--- src/rtl/acc_pkg.sv ---
// Shared AXI constants and write-master state encoding for the accelerator datapath.
package acc_pkg;

  localparam int          WORD_BYTE      = 64;
  localparam logic [2:0]  AXI_SIZE_64B   = 3'd6;
  localparam logic [1:0]  AXI_BURST_INCR = 2'b01;
  localparam logic [1:0]  AXI_RESP_OKAY  = 2'b00;

  typedef enum logic [2:0] {
    ST_IDLE,
    ST_CALC,
    ST_AW,
    ST_W,
    ST_B,
    ST_DONE
  } wr_state_e;

endpackage

--- src/rtl/axi_wr_master_burst_calc.sv ---
// Burst sizing: min(beats remaining, MAX_BURST, beats left before the next 4 KB boundary).
module burst_calc #(
  parameter int MAX_BURST = 16
) (
  input  logic [31:0] beats_left_i,
  input  logic [5:0]  blk_i,
  output logic [8:0]  burst_beats_o
);

  logic [8:0] beats_sat;
  logic [8:0] to_4k;
  logic [8:0] lim;

  always_comb begin
    // Anything above 256 beats is clamped to the largest possible AXI burst first.
    beats_sat = (|beats_left_i[31:8]) ? 9'd256 : {1'b0, beats_left_i[7:0]};
    to_4k     = 9'd64 - {3'd0, blk_i};
    lim       = (beats_sat < 9'(MAX_BURST)) ? beats_sat : 9'(MAX_BURST);
    if (to_4k < lim) lim = to_4k;
    burst_beats_o = lim;
  end

endmodule

--- src/rtl/axi_wr_master.sv ---
// Converts a (address, size) write request plus a 512-bit stream into AXI4 INCR bursts.
module axi_wr_master
  import acc_pkg::*;
#(
  parameter int DATA_W    = 512,
  parameter int ADDR_W    = 64,
  parameter int MAX_BURST = 16
) (
  input  logic                clk,
  input  logic                rst_n,
  input  logic                wmst_req,
  input  logic [ADDR_W-1:0]   wmst_addr,
  input  logic [63:0]         wmst_xfer_size,
  output logic                wmst_done,
  output logic                wmst_err,
  input  logic [DATA_W-1:0]   s_tdata,
  input  logic                s_tvalid,
  output logic                s_tready,
  output logic                m_axi_awvalid,
  input  logic                m_axi_awready,
  output logic [ADDR_W-1:0]   m_axi_awaddr,
  output logic [7:0]          m_axi_awlen,
  output logic [2:0]          m_axi_awsize,
  output logic [1:0]          m_axi_awburst,
  output logic                m_axi_wvalid,
  input  logic                m_axi_wready,
  output logic [DATA_W-1:0]   m_axi_wdata,
  output logic [DATA_W/8-1:0] m_axi_wstrb,
  output logic                m_axi_wlast,
  input  logic                m_axi_bvalid,
  output logic                m_axi_bready,
  input  logic [1:0]          m_axi_bresp
);

  wr_state_e         state_q, state_d;
  logic [ADDR_W-1:0] cur_addr_q, cur_addr_d;
  logic [31:0]       beats_left_q, beats_left_d;
  logic [8:0]        burst_q, burst_d;
  logic [ADDR_W-1:0] awaddr_q, awaddr_d;
  logic [7:0]        awlen_q, awlen_d;
  logic [7:0]        beat_cnt_q, beat_cnt_d;
  logic              err_q, err_d;
  logic [8:0]        calc_beats;
  logic [31:0]       req_beats;
  logic              wlast_w;

  burst_calc #(.MAX_BURST(MAX_BURST)) u_burst_calc (
    .beats_left_i  (beats_left_q),
    .blk_i         (cur_addr_q[11:6]),
    .burst_beats_o (calc_beats)
  );

  // Oversized requests saturate rather than silently wrapping the beat count.
  assign req_beats = (|wmst_xfer_size[63:38]) ? 32'hFFFF_FFFF
                   : wmst_xfer_size[37:6] + {31'd0, |wmst_xfer_size[5:0]};

  assign wlast_w = (state_q == ST_W) && (beat_cnt_q == awlen_q);

  always_comb begin
    state_d      = state_q;
    cur_addr_d   = cur_addr_q;
    beats_left_d = beats_left_q;
    burst_d      = burst_q;
    awaddr_d     = awaddr_q;
    awlen_d      = awlen_q;
    beat_cnt_d   = beat_cnt_q;
    err_d        = err_q;
    unique case (state_q)
      ST_IDLE: begin
        if (wmst_req) begin
          cur_addr_d   = {wmst_addr[ADDR_W-1:6], 6'b0};
          beats_left_d = req_beats;
          err_d        = |wmst_addr[5:0];
          state_d      = ST_CALC;
        end
      end
      ST_CALC: begin
        if (beats_left_q == 32'd0) begin
          state_d = ST_DONE;
        end else begin
          burst_d  = calc_beats;
          awaddr_d = cur_addr_q;
          awlen_d  = calc_beats[7:0] - 8'd1;
          state_d  = ST_AW;
        end
      end
      ST_AW: begin
        if (m_axi_awready) begin
          beat_cnt_d = '0;
          state_d    = ST_W;
        end
      end
      ST_W: begin
        if (s_tvalid && m_axi_wready) begin
          beat_cnt_d = beat_cnt_q + 8'd1;
          if (wlast_w) state_d = ST_B;
        end
      end
      ST_B: begin
        if (m_axi_bvalid) begin
          beats_left_d = beats_left_q - 32'(burst_q);
          cur_addr_d   = cur_addr_q + ADDR_W'({burst_q, 6'b0});
          if (m_axi_bresp != AXI_RESP_OKAY) err_d = 1'b1;
          state_d = ST_CALC;
        end
      end
      ST_DONE: state_d = ST_IDLE;
      default: state_d = ST_IDLE;
    endcase
  end

  always_ff @(posedge clk or negedge rst_n) begin
    if (!rst_n) begin
      state_q      <= ST_IDLE;
      cur_addr_q   <= '0;
      beats_left_q <= '0;
      burst_q      <= '0;
      awaddr_q     <= '0;
      awlen_q      <= '0;
      beat_cnt_q   <= '0;
      err_q        <= 1'b0;
    end else begin
      state_q      <= state_d;
      cur_addr_q   <= cur_addr_d;
      beats_left_q <= beats_left_d;
      burst_q      <= burst_d;
      awaddr_q     <= awaddr_d;
      awlen_q      <= awlen_d;
      beat_cnt_q   <= beat_cnt_d;
      err_q        <= err_d;
    end
  end

  // Write data is a zero-latency pass-through of the stream while in W.
  assign m_axi_awvalid = (state_q == ST_AW);
  assign m_axi_awaddr  = awaddr_q;
  assign m_axi_awlen   = awlen_q;
  assign m_axi_awsize  = AXI_SIZE_64B;
  assign m_axi_awburst = AXI_BURST_INCR;
  assign m_axi_wvalid  = (state_q == ST_W) && s_tvalid;
  assign s_tready      = (state_q == ST_W) && m_axi_wready;
  assign m_axi_wdata   = s_tdata;
  assign m_axi_wstrb   = '1;
  assign m_axi_wlast   = wlast_w;
  assign m_axi_bready  = (state_q == ST_B);
  assign wmst_done     = (state_q == ST_DONE);
  assign wmst_err      = err_q;

endmodule

--- config.mk ---
export PLATFORM = ihp-sg13g2
export DESIGN_NAME = axi_wr_master
export DESIGN_NICKNAME = d
export VERILOG_FILES = /design/src/rtl/acc_pkg.sv /design/src/rtl/axi_wr_master_burst_calc.sv /design/src/rtl/axi_wr_master.sv
export SDC_FILE = /design/constraint.sdc
export NUM_CORES = 1
export LEC_CHECK = 0
export ABC_AREA = 0
export BUFFER_PORTS_ARGS = -buffer_cell sg13g2_buf_2
export CAP_MARGIN = 20
export CORE_AREA = 35 35 411 414
export DETAILED_ROUTE_END_ITERATION = 10
export DIE_AREA = 0 0 446 449
export GPL_TIMING_DRIVEN = 0
export HOLD_SLACK_MARGIN = 0.06
export PLACE_DENSITY = 0.49
export SETUP_SLACK_MARGIN = 0.5
export SYNTH_ARGS = -nofsm -noshare
export SYNTH_HDL_FRONTEND = slang
export SYNTH_SLANG_ARGS = --single-unit
--- constraint.sdc ---
create_clock -name clk -period 2.1 [get_ports clk]
set_clock_uncertainty 0.2 [all_clocks]
set_input_delay 0.105 -clock clk [delete_from_list [all_inputs] [get_ports clk]]
set_output_delay 0.105 -clock clk [all_outputs]
set_load 0.03 [all_outputs]
Word level (Yosys, flattened, before mapping)
Index checks and enable logic that the tools add are counted.

storage, ports and cells
  bits in registers = 189
  input bits = 649
  output and inout bits = 660
  word-level logic and storage cells = 71

operators by class
  $add $sub $neg = 6
  magnitude comparators = 2
  equality and inequality tests = 12
  multiplexer cells = 24
  bitwise logic cells = 1
  reductions and logical operators = 18

operators by type and width
  operator                                                                      number
  64-bit two-way mux                                                            2
  64-bit case mux with 2 select lines                                           1
  32-bit two-way mux                                                            3
  64-bit by 15-bit adder with 64-bit output                                     1
  32-bit case mux with 2 select lines                                           1
  32-bit by 1-bit adder with 32-bit output                                      1
  32-bit zero test                                                              1
  32-bit by 9-bit subtractor with 32-bit output                                 1
  9-bit two-way mux                                                             3
  26-bit OR reduction                                                           1
  24-bit OR reduction                                                           1
  3-bit two-way mux                                                             6
  8-bit two-way mux                                                             2
  8-bit case mux with 2 select lines                                            1
  3-bit case mux with 5 select lines                                            1
  6-bit OR reduction                                                            2
  9-bit by 5-bit less-than comparator with 1-bit output, second input constant  1
  9-bit less-than comparator                                                    1
  8-bit by 1-bit adder with 8-bit output, second input constant                 1
  8-bit == test                                                                 1
  2-bit != test, second input constant                                          4
  7-bit by 6-bit subtractor with 8-bit output, first input constant             1
  8-bit by 1-bit subtractor with 8-bit output, second input constant            1
  3-bit by 2-bit == test with 1-bit output, second input constant               2
  13 further kinds                                                              23

Depth between registers and ports, before layout
Gate-level depths: netlist (run 1).

  depth after elaboration = 7
  mapped depth = 13
  mapped depth without buffers = 8

Hierarchy
From an unflattened synthesis (run 1), not the netlist that was laid out.

second synthesis, totals
  cell total of the unflattened synthesis = 1892
  area, all modules = 24799.7 um2

by module, submodules not included
  module         instances  cells each  area an instance (um2)  sequential area each (um2)
  axi_wr_master  1          1834        24226.5                 8671.0
  burst_calc     1          58          573.2                   0.0

Worst setup path before layout (run 1)
No wires, ideal clock.

  path kind = reg2reg
  start = register beats_left_q[6]
  end = register awaddr_q[10], in the netlist m_axi_awaddr[10]
  library setup time = 0.122 ns
  data arrival time = 1.582 ns
  data required time = 1.778 ns
  path slack = 0.196 ns
  stages on the path, launching flop included = 12
  buffers on the path = 3
  clock period less this slack = 1.904 ns
  cells stage by stage = dfrbpq_1 -> nor3_2 -> and4_1 -> buf_8 -> nand4_1 -> a21o_1 -> o21ai_1 -> nand3_1 -> nand2_2 -> buf_16 -> buf_16 -> mux2_1

on the way
  cells in the longest elaborated chain, start to end = 3

ends and longest elaborated chain
  what                                  RTL line              source
  from (decl)                           axi_wr_master.sv:37   logic [31:0] beats_left_q, beats_left_d;
  from (signal assigned)                axi_wr_master.sv:125  beats_left_q <= beats_left_d;
  32-bit zero test                      axi_wr_master.sv:78   if (beats_left_q == 32'd0) begin
  1-bit NOT (no source line)            -
  2-bit AND reduction (no source line)  -
  to (signal assigned)                  axi_wr_master.sv:127  awaddr_q <= awaddr_d;
  to (decl)                             axi_wr_master.sv:39   logic [ADDR_W-1:0] awaddr_q, awaddr_d;

No other way between the ends.
A chain may end at the register's enable or synchronous reset.

Worst setup path in the final report (run 1)
  start = register cur_addr_q[6]
  end = register awlen_q[3], in the netlist m_axi_awlen[3]

on the way
  cells in the longest elaborated chain, start to end = 4

ends and longest elaborated chain
  what                                             RTL line                        source
  from (decl)                                      axi_wr_master.sv:36             logic [ADDR_W-1:0] cur_addr_q, cur_addr_d;
  from (signal assigned)                           axi_wr_master.sv:124            cur_addr_q <= cur_addr_d;
  7-bit by 6-bit subtractor with 8-bit output (*)  axi_wr_master_burst_calc.sv:17  to_4k = 9'd64 - {3'd0, blk_i};
  9-bit less-than comparator                       axi_wr_master_burst_calc.sv:19  if (to_4k < lim) lim = to_4k;
  9-bit two-way mux (*)                            axi_wr_master_burst_calc.sv:19
  8-bit by 1-bit subtractor with 8-bit output (*)  axi_wr_master.sv:83             awlen_d = calc_beats[7:0] - 8'd1;
  to (signal assigned)                             axi_wr_master.sv:128            awlen_q <= awlen_d;
  to (decl)                                        axi_wr_master.sv:40             logic [7:0] awlen_q, awlen_d;

Mark *: on every way between the ends. The rest lies on a longest branch, timed or not.

==> impl_metrics.csv, run 1 <==
group,metric,value,unit
run_status,status,"finished with violations",
run_status,violations,"fanout limit, setup timing",
route,wl_metal2,92.3,mm
cells_and_area,post-route-util,30.0,%
min_path,hold-path-endpoint,"beats_left_q[0]$_DFFE_PN0P_",
synth,synth.distinct_cells,38,
power,leakagePower,6540,nW
route,metal4_length,18.3,mm
worst_setup_path,r2r_slack,-0.18,ns
worst_setup_path,r2r_end,"m_axi_awlen[3]$_DFFE_PN0P_",
die,die_area,200000,sq um
route,drt_iter0_markers,1509,
worst_setup_path,ff2ff_path_depth,19,
min_path,min-delay-start,"wmst_xfer_size[1]",
die,num_rows,99,
route,ant_nets,0,
sta,holdWs,0.0770,ns
worst_setup_path,r2r_start,"cur_addr_q[6]$_DFFE_PN0P_",
clocking,clk_latency,0.32,ns
sta,setup_viol,77,
worst_setup_path,cp_slowest_cell,"nor4_1",
clocking,cts.path.max_buffers,3,
place,port_buffers,720,
sta,rsz0062_at_grt,"true",
die,nWellTaps,0,
route,drtPass1Iterations,5,
die,core-area,141000,sq um
global_route,grt_pass1_vias,18384,
route,wl_per_cell,64.3,um
cells_and_area,multi_input_area,10100,sq um
cells_and_area,final_cell_mix,"774 x buf_1, 770 x buf_2, 155 x dfrbpq_1",
worst_setup_path,cpMostUsedCell,"buf_1",
worst_setup_path,cp.arrival,2.24,ns
route,drcViolationCount,0,
cells_and_area,syn2layout_area_growth,78.3,%
global_route,antenna_found_initial,88,
sta,max_freq,438,MHz
synth,synth_area_per_cell,13.0,sq um
worst_setup_path,worstSetupEndpointType,"flop",
die,io_pins,1309,
sta,finalCriticalPeriod,2.28,ns
clocking,htree_levels,5,
flow_run,cap_viol_max_count,0,
route,dr_wl_metal3,89.3,mm
worst_setup_path,path_delay_family,"buffers and inverters",
cells_and_area,register_area,8360,sq um
clocking,cts_tree,"done",
sta,worst_slew_pin_slew,0.421,ns
min_path,holdPathStages,6,
route,num_vias,18558,
power,vdd_drop_max,0.00657,V
synth,syn_inst,1825,
clocking,clkSinkCount,170,
clocking,cts_buffers,49,
sta,finalMaxSlewViolations,0,
die,die_x,446,um
global_route,grt_pass1_wl,244,mm
place,routabilityCongestion,0.881,
sta,final_hold_viol_count,0,
sta,slew-limit-headroom,83.2,%
clocking,root_buffer,"buf_16",
sta,worst_slack,-0.183,ns
worst_setup_path,critical_path.max_fanout,8,
global_route,grt_max_degree,17,
worst_setup_path,cp-startpoint,"cur_addr_q[6]$_DFFE_PN0P_",
synth,yosysSeqAreaShare,35.2,%
synth,ys_warn_count,1,
die,start_util,16.8,%
worst_setup_path,critPathMaxStageDelay,0.22,ns
die,fp.dieH,449,um
worst_setup_path,critical_path.cell_chain,"buf_2, buf_1, nor4_1, nor3_2, and2_1, a221oi_1, buf_2, nand3_1, buf_1, buf_1, buf_1, buf_1, buf_1, buf_1, buf_1, buf_1, nand2_1, o21ai_1, o21ai_1",
sta,drv_fanout,1,
min_path,holdCritPathClass,"in -> reg",
power,p_per_area,501,nW/um^2
power,p_total,0.0211,W
synth,ys_ff_latch,170,
clocking,path_clk_slew,0.02,ns
cells_and_area,final_common_cell,"buf_1",
worst_setup_path,worst-path-buf-inv,11,
cells_and_area,nets,3731,
global_route,grt.overflow.total,0,
route,via_per_inst,5.92,
worst_setup_path,cp.required,2.06,ns
route,wirelength,202,mm
synth,syn-cell-area,23600,sq um
cells_and_area,drive_gt1_share,36.9,%
sta,final.period_utilization,109,%
place,place_hpwl,179,mm
worst_setup_path,crit_path_start_kind,"flop",
cells_and_area,fillers,9363,
worst_setup_path,criticalPathCategory,"reg -> reg",
global_route,grt_usage,12.4,%
[cells in the mapped netlist (all sizes together)]
| cell | number | area, sq um |
|---|---|---|
| and4 | 19 | 276 |
| a21oi | 41 | 372 |
| nand4 | 38 | 414 |
| a21o | 31 | 394 |
| o21ai | 92 | 835 |
| tielo | 1 | 7.26 |
| nor3 | 61 | 597 |
| mux2 | 69 | 1250 |
| nand2b | 13 | 118 |
| and3 | 23 | 292 |
| nor2 | 116 | 846 |
| a221oi | 40 | 581 |
| nor2b | 11 | 99.8 |
| nand2 | 73 | 533 |
| xnor2 | 25 | 363 |
| a22oi | 35 | 380 |
| tiehi | 1 | 7.26 |
| xor2 | 19 | 276 |
| nand3 | 62 | 562 |
| or3 | 13 | 165 |
| dfrbpq | 170 | 8330 |
| or2 | 11 | 99.8 |
| buf | 705 | 5520 |
| inv | 68 | 370 |
| or4 | 6 | 87.1 |
| nor4 | 40 | 446 |
| nand3b | 10 | 127 |
| and2 | 32 | 292 |
[timing repair]
item	in CTS	in global routing
gates resized for setup	455	115
setup buffers	154	61
setup endpoints to repair	174	174
hold buffers	104	1
pin swaps	141	98
endpoints found under the hold margin	101	1
[worst register-to-register path, stage delays in order (launching register included)]
cell and delay [ns]:
dfrbpq_1 0.17, buf_2 0.08, buf_1 0.16, nor4_1 0.22, nor3_2 0.11, and2_1 0.10
a221oi_1 0.15, buf_2 0.11, nand3_1 0.11, buf_1 0.10, buf_1 0.07, buf_1 0.06
buf_1 0.06, buf_1 0.07, buf_1 0.07, buf_1 0.07, buf_1 0.06, nand2_1 0.03
o21ai_1 0.09, o21ai_1 0.05
[per-layer routing]
layer | part of all wire (%) | global-route usage, % | vias up
Metal2 | 46 | 27.0 | 9127
Metal1 | - | - | 8210
Metal5 | 0.88 | 0.596 | -
Metal3 | 44 | 19.8 | 1089
Metal4 | 9.1 | 3.27 | 132
[report_power, final]
part / switching [W] / internal [W]
registers: 0.000689 / 0.00617
logic: 0.00464 / 0.00484
clock network: 0.00136 / 0.00339
total: 0.00669 / 0.0144
[stage by stage]
step	area [sq um]	std cells	TNS, ns	worst slack (ns)
3_3_place_gp	30900	2618	-161.04	-0.763
6_report	42100	3135	-10.24	-0.183
5_1_grt	42100	3134	-25.79	-0.436
3_5_place_dp	31600	2711	-102.48	-1.04
2_1_floorplan	24400	1898	0	0.224
4_1_cts	40300	3028	-4.78	-0.110
[cell type report]
cell class	instances	share of cell area (%)
clock buffer	49	5.27
antenna	45	0.581
sequential	170	19.8
buffer	705	15.3
tie	75	1.29
inverter	68	0.943
timing repair buffer	1133	32.7
multi-input combinational	880	23.9
clock inverter	10	0.129
[worst max-delay path by stage]
stage | end | slack [ns] | cells after the start
after detailed placement | cur_addr_q[28]$_DFFE_PN0P_ | -1.04 | 13
after global placement | m_axi_awaddr[39]$_DFFE_PN0P_ | -0.76 | 1
after global routing | m_axi_awlen[3]$_DFFE_PN0P_ | -0.44 | 18
after floorplan | cur_addr_q[58]$_DFFE_PN0P_ | 0.22 | 12
final | m_axi_awlen[3]$_DFFE_PN0P_ | -0.18 | 19
after CTS | m_axi_awaddr[18]$_DFFE_PN0P_ | -0.11 | 12
[state kept, by name, indices dropped and copies added (netlist names)]
register and flops:
beat_cnt_q 8, beats_left_q 32, burst_q 5, cur_addr_q 58, m_axi_awaddr 58, m_axi_awlen 5
state_q 3, wmst_err 1
[cells by family (layout without fill, tap and decap cells)]
kind of cell	Yosys count	after routing	share of synthesized area, %
multiplexers	69	69	5.30
AO/OA/AOI/OAI	239	239	10.8
other	2	120	0.0614
AND/OR/NAND/NOR	528	528	21.0
flip-flops	170	170	35.2
buffers and inverters	773	1965	24.9
XOR/XNOR	44	44	2.70
Power figures use the tool's default switching activity.
==> run 2: changes to the inputs <==
- CORE_AREA: 35 35 411 414 -> 35 35 415 418
- DIE_AREA: 0 0 446 449 -> 0 0 450 453
- SYNTH_HIERARCHICAL: unset -> 1
==> impl_metrics.csv, run 2 <==
group,metric,value,unit
worst_setup_path,r2r_start,"cur_addr_q[7]$_DFFE_PN0P_",
die,nWellTaps,0,
global_route,antenna_found_initial,75,
place,port_buffers,721,
global_route,grt_pass1_wl,257,mm
clocking,cts_buffers,49,
clocking,clk_latency,0.30,ns
sta,finalCriticalPeriod,2.22,ns
global_route,grt.overflow.total,0,
synth,yosysMostFrequentCell,"buf_1",
clocking,htree_levels,5,
run_status,status,"finished with violations",
synth,ys_ff_latch,177,
sta,drv_fanout,1,
power,p_switching,0.00812,W
route,metal4_length,16.6,mm
route,wl_per_cell,65.9,um
cells_and_area,final_cell_mix,"813 x buf_1, 772 x buf_2, 151 x dfrbpq_1",
worst_setup_path,critPathMaxStageDelay,0.18,ns
power,p_seq_share,29.1,%
synth,yosysTopAreaCell,"dfrbpq_1",
worst_setup_path,crit_path_start_kind,"flop",
die,io_pins,1309,
synth,ys_warn_count,4,
sta,final_hold_viol_count,0,
cells_and_area,fillers,9519,
route,wirelength,214,mm
worst_setup_path,worst-path-buf-inv,17,
route,drtPass1Iterations,5,
sta,tns,-1.57,ns
synth,synth_ff_type,"dfrbpq_1",
die,fp.dieH,453,um
route,wl_metal2,102,mm
synth,synth.distinct_cells,38,
sta,finalMaxSlewViolations,0,
cells_and_area,drive_gt1_share,36.6,%
clocking,cts_tree,"done",
clocking,path_clk_slew,0.02,ns
power,vdd_drop_max,0.0187,V
synth,synth_area_per_cell,13.1,sq um
sta,holdWs,0.0847,ns
synth,syn_inst,1892,
worst_setup_path,critical_path.max_fanout,4,
worst_setup_path,worstSetupEndpointType,"flop",
worst_setup_path,criticalPathCategory,"reg -> reg",
place,pre_cts_slack,-1.01,ns
clocking,clkSinkCount,177,
sta,slew-limit-headroom,79.7,%
power,p_per_area,546,nW/um^2
worst_setup_path,cp-startpoint,"cur_addr_q[7]$_DFFE_PN0P_",
place,placedInstanceArea,32900,sq um
route,ant_nets,0,
worst_setup_path,cp.required,2.08,ns
die,num_rows,100,
synth,syn-cell-area,24800,sq um
route,via_per_inst,5.91,
cells_and_area,post-route-util,30.5,%
worst_setup_path,critical_path.cell_chain,"buf_8, buf_16, nand2_2, a21oi_2, buf_1, buf_1, buf_2, buf_2, buf_1, buf_1, buf_1, buf_1, buf_1, buf_1, buf_1, buf_1, buf_1, buf_2, buf_8, xor2_1, nand3_1, o21ai_1, a22oi_1",
sta,worst_slack,-0.119,ns
cells_and_area,finalInstanceArea,43800,sq um
cells_and_area,final_common_cell,"buf_1",
place,place_hpwl,191,mm
power,clock_power_share,20.1,%
flow_run,cap_viol_max_count,0,
route,dr_wl_metal3,93.2,mm
sta,max_freq,451,MHz
sta,setup_viol,43,
global_route,grt_max_degree,17,
synth,yosysSeqAreaShare,35.0,%
synth,synthTopCellsByArea,"dfrbpq_1 35%, buf_1 19%, mux2_1 5.4%, o21ai_1 3.6%, nor2_1 3.0%",
synth,yosysTopAreaCellShare,35.0,%
clocking,cts.path.max_buffers,3,
worst_setup_path,r2r_slack,-0.12,ns
min_path,holdCritPathClass,"in -> reg",
worst_setup_path,cp.arrival,2.20,ns
power,p_int,0.0158,W
route,drt_iter0_markers,1888,
power,switching_share,33.9,%
power,comb_power_share,50.8,%
min_path,min-delay-start,"wmst_xfer_size[13]",
power,leakagePower,6650,nW
sta,worst_slew_pin_slew,0.510,ns
synth,ys_top_cells_by_count,"663 x buf_1, 177 x dfrbpq_1, 102 x nor2_1",
global_route,grt_usage,12.9,%
die,die_x,450,um
sta,final.period_utilization,106,%
clocking,root_buffer,"buf_16",
run_status,violations,"fanout limit, setup timing",
cells_and_area,nets,3845,
worst_setup_path,r2r_end,"cur_addr_q[8]$_DFFE_PN0P_",
sta,rsz0062_at_grt,"true",
worst_setup_path,path_delay_family,"buffers and inverters",
global_route,grt_pass1_vias,19025,
cells_and_area,syn2layout_area_growth,76.7,%
die,core-area,144000,sq um
die,start_util,17.3,%
worst_setup_path,cpMostUsedCell,"buf_1",
worst_setup_path,cp_slowest_cell,"dfrbpq_2",
worst_setup_path,critical_path_depth,23,
worst_setup_path,ff2ff_path_depth,23,
die,die_area,204000,sq um
place,routabilityCongestion,0.865,
route,drcViolationCount,0,
worst_setup_path,endpoint,"cur_addr_q[8]$_DFFE_PN0P_",
route,num_vias,19184,
## run 2: cell count changes after synthesis, sizes merged, moves of 6 or more
| cell | change |
|---|---|
| a21oi | +14 |
| and2 | +12 |
| nor2 | -11 |
| xnor2 | +11 |
| xor2 | +10 |
| nand2b | +9 |
| dfrbpq | +7 |
| inv | -7 |
| nor3 | -7 |
| and3 | -6 |
| o21ai | +6 |
| or4 | +6 |
## run 2: what timing repair did
action,CTS,global route
gates resized for setup,399,208
setup buffers,165,77
pin swaps,125,94
setup endpoints to repair,183,183
hold endpoints to repair,100,1
hold buffers,103,1
## run 2: per-stage QoR
| stage | instances | total power (W) |
|---|---|---|
| floorplan | 1968 | 0.0117 |
| global placement | 2689 | 0.0148 |
| detailed placement | 2799 | 0.0151 |
| CTS | 3131 | 0.0222 |
| global route | 3243 | 0.0249 |
| finish | 3246 | 0.0239 |
## run 2: final cells by class
type                            count  area [sq um]  share of cell area, %
Timing Repair Buffer             1177         14000                   31.9
Multi-Input combinational cell    946         11000                   25.1
Sequential cell                   177          8720                   19.9
Buffer                            705          6720                   15.3
Clock buffer                       49          2220                   5.07
Tie cell                           79           573                   1.31
Inverter                           61           359                  0.820
Antenna cell                       37           201                  0.459
Clock inverter                     15          81.6                  0.186
## run 2: power by group through the flow
stage / clock [W] / combinational, W / sequential [W]
final: 0.00482 / 0.0122 / 0.00697
after global routing: 0.00499 / 0.0128 / 0.00709
after CTS: 0.00483 / 0.0104 / 0.00696
after detailed placement: 0 / 0.00813 / 0.00695
after global placement: 0 / 0.00769 / 0.00706
after floorplan: 0 / 0.00436 / 0.00734
## run 2: worst min-delay path by stage
stage	end	slack, ns	cells after the start
after global routing	beats_left_q[9]$_DFFE_PN0P_	0.06	5
after global placement	wmst_err$_DFFE_PN0P_	0.08	2
after floorplan	state_q[2]$_DFFE_PN0P_	-0.01	1
after CTS	beats_left_q[26]$_DFFE_PN0P_	0.05	7
after detailed placement	beats_left_q[0]$_DFFE_PN0P_	0.08	2
final	beats_left_q[8]$_DFFE_PN0P_	0.08	5
## run 2: cells by family (layout without fill, tap and decap cells)
logic type,count (synthesis),after routing,synth area share [%]
AOI/OAI and AO/OA,266,266,11.5
xor gates and xnor gates,65,65,3.80
buffers and inverters,766,2007,23.2
DFF,177,177,35.0
muxes,74,74,5.41
other,3,116,0.0878
and+or+nand+nor,541,541,21.0
## run 2: worst reg2reg max path: cells and delay by family (launching register included)
kind	cells	stage delay (ns)
AND/OR/NAND/NOR	2	0.16
flip-flops	1	0.18
XOR/XNOR	1	0.15
AO/OA/AOI/OAI	3	0.21
buffers and inverters	17	1.18
## run 2: per-layer routing
layer | up-vias | global-route usage, % | part of all wire [%]
Metal4 | 103 | 2.50 | 7.7
Metal1 | 8597 | - | -
Metal3 | 1132 | 20.3 | 44
Metal5 | - | 0.714 | 1.1
Metal2 | 9352 | 29.0 | 48
==> run 3: changes to the inputs <==
- BUFFER_PORTS_ARGS: -buffer_cell sg13g2_buf_2 -> -buffer_cell sg13g2_buf_4
==> impl_metrics.csv, run 3 (synthesized netlist as in run 2, its figures left out) <==
group,metric,value,unit
die,nWellTaps,0,
flow_run,cap_viol_max_count,0,
sta,finalMaxSlewViolations,0,
clocking,root_buffer,"buf_16",
clocking,clk_latency,0.30,ns
die,io_pins,1309,
clocking,path_clk_slew,0.02,ns
worst_setup_path,cp.arrival,2.24,ns
place,place_hpwl,193,mm
worst_setup_path,ff2ff_path_depth,20,
place,routabilityCongestion,0.846,
die,core-area,144000,sq um
cells_and_area,drive_gt1_share,36.7,%
cells_and_area,final_cells,3236,
die,die_x,450,um
power,vdd_drop_max,0.0139,V
sta,rsz0062_at_grt,"true",
clocking,cts_buffers,49,
power,p_total,0.0244,W
worst_setup_path,cpMostUsedCell,"buf_1",
place,port_buffers,721,
sta,max_freq,440,MHz
global_route,grt_max_degree,17,
die,die_area,204000,sq um
sta,worst_slack,-0.172,ns
worst_setup_path,critical_path.max_fanout,4,
global_route,antenna_found_initial,69,
global_route,grt_pass1_vias,19132,
worst_setup_path,cp.required,2.07,ns
worst_setup_path,cp-startpoint,"cur_addr_q[7]$_DFFE_PN0P_",
die,num_rows,100,
worst_setup_path,endpoint,"m_axi_awlen[2]$_DFFE_PN0P_",
clocking,clkSinkCount,177,
sta,drv_fanout,1,
worst_setup_path,r2r_start,"cur_addr_q[7]$_DFFE_PN0P_",
route,drt_iter0_markers,1723,
route,num_vias,19378,
cells_and_area,final_cell_mix,"822 x buf_1, 740 x buf_4, 147 x dfrbpq_1",
cells_and_area,post-route-util,33.1,%
place,pre_cts_slack,-1.07,ns
run_status,status,"finished with violations",
sta,slew-limit-headroom,81.3,%
cells_and_area,syn2layout_area_growth,91.6,%
sta,worst_slew_pin_slew,0.469,ns
route,wirelength,216,mm
clocking,htree_levels,5,
cells_and_area,final_common_cell,"buf_1",
global_route,grt_usage,13.1,%
route,via_per_inst,5.99,
route,wl_per_cell,66.9,um
cells_and_area,nets,3845,
clocking,cts.path.max_buffers,3,
worst_setup_path,cp_slowest_cell,"or4_1",
die,fp.dieH,453,um
worst_setup_path,crit_path_start_kind,"flop",
worst_setup_path,critPathMaxStageDelay,0.20,ns
sta,holdWs,0.0848,ns
power,p_per_area,513,nW/um^2
sta,final_hold_viol_count,0,
worst_setup_path,criticalPathCategory,"reg -> reg",
route,drtPass1Iterations,5,
worst_setup_path,r2r_slack,-0.17,ns
worst_setup_path,r2r_end,"m_axi_awlen[2]$_DFFE_PN0P_",
global_route,grt.overflow.total,0,
power,leakagePower,6510,nW
route,ant_nets,0,
sta,finalCriticalPeriod,2.27,ns
route,drcViolationCount,0,
run_status,violations,"fanout limit, setup timing",
worst_setup_path,worstSetupEndpointType,"flop",
place,placed_cells,2799,
min_path,holdCritPathClass,"reg -> reg",
clocking,cts_tree,"done",
sta,setup_viol,57,
global_route,grt_pass1_wl,260,mm
sta,final.period_utilization,108,%
worst_setup_path,critical_path.cell_chain,"buf_8, buf_2, or4_1, o21ai_1, a21o_1, nand3_1, buf_2, nand3_1, o21ai_1, buf_1, buf_1, buf_1, buf_1, buf_1, buf_1, buf_2, buf_8, o21ai_1, nor2b_1, a21oi_1",
die,start_util,17.3,%
-- run 3: layer usage --
layer	vias to the layer above	GRT usage [%]	wire [um]
Metal3	1137	20.4	93900
Metal5	-	0.830	2820
Metal4	77	2.06	15600
Metal2	9568	30.0	104000
Metal1	8596	-	-
-- run 3: worst max-delay path, delay by kind of cell, from the launching register on --
family                 cells  cell delay (ns)
buffers and inverters     11             0.81
and+or+nand+nor            4             0.48
AOI/OAI and AO/OA          5             0.46
DFF                        1             0.18
-- run 3: how the worst min path moves through the flow --
| stage | from | to | cells after the start |
|---|---|---|---|
| CTS | wmst_xfer_size[22] | beats_left_q[26]$_DFFE_PN0P_ | 7 |
| global route | rst_n | cur_addr_q[62]$_DFFE_PN0P_ | 2 |
| detailed placement | beats_left_q[0]$_DFFE_PN0P_ | beats_left_q[0]$_DFFE_PN0P_ | 2 |
| floorplan | m_axi_bvalid | state_q[2]$_DFFE_PN0P_ | 1 |
| global placement | wmst_err$_DFFE_PN0P_ | wmst_err$_DFFE_PN0P_ | 2 |
| finish | wmst_err$_DFFE_PN0P_ | wmst_err$_DFFE_PN0P_ | 2 |
-- run 3: what timing repair did --
item,in CTS,in global routing
resized for setup,473,125
setup endpoints to repair,183,178
setup buffers,175,73
hold buffers,98,0
endpoints found under the hold margin,101,0
pin swaps,133,114
-- run 3: final cells by class --
| class | instances | area (sq um) |
|---|---|---|
| diodes | 27 | 147 |
| plain buffers | 705 | 6640 |
| clock buffers | 49 | 2220 |
| clock inverters | 15 | 81.6 |
| fillers | 9263 | 96000 |
| inverters | 61 | 359 |
| multi-input cells | 946 | 11000 |
| flip-flops and latches | 177 | 8730 |
| tie cells | 79 | 573 |
| repair buffers | 1177 | 17800 |
-- run 3: where the power goes --
part           internal, W  switching [W]
Combinational      0.00651        0.00608
Sequential         0.00632       0.000674
Clock              0.00340        0.00141
Total               0.0162        0.00816
-- run 3: metrics by stage --
| stage | setup TNS (ns) | instance area, sq um |
|---|---|---|
| 6_report | -3.37 | 47500 |
| 5_1_grt | -8.93 | 47500 |
| 3_5_place_dp | -109.97 | 36800 |
| 2_1_floorplan | 0 | 25600 |
| 3_3_place_gp | -34.29 | 36000 |
| 4_1_cts | -0.0716 | 45700 |
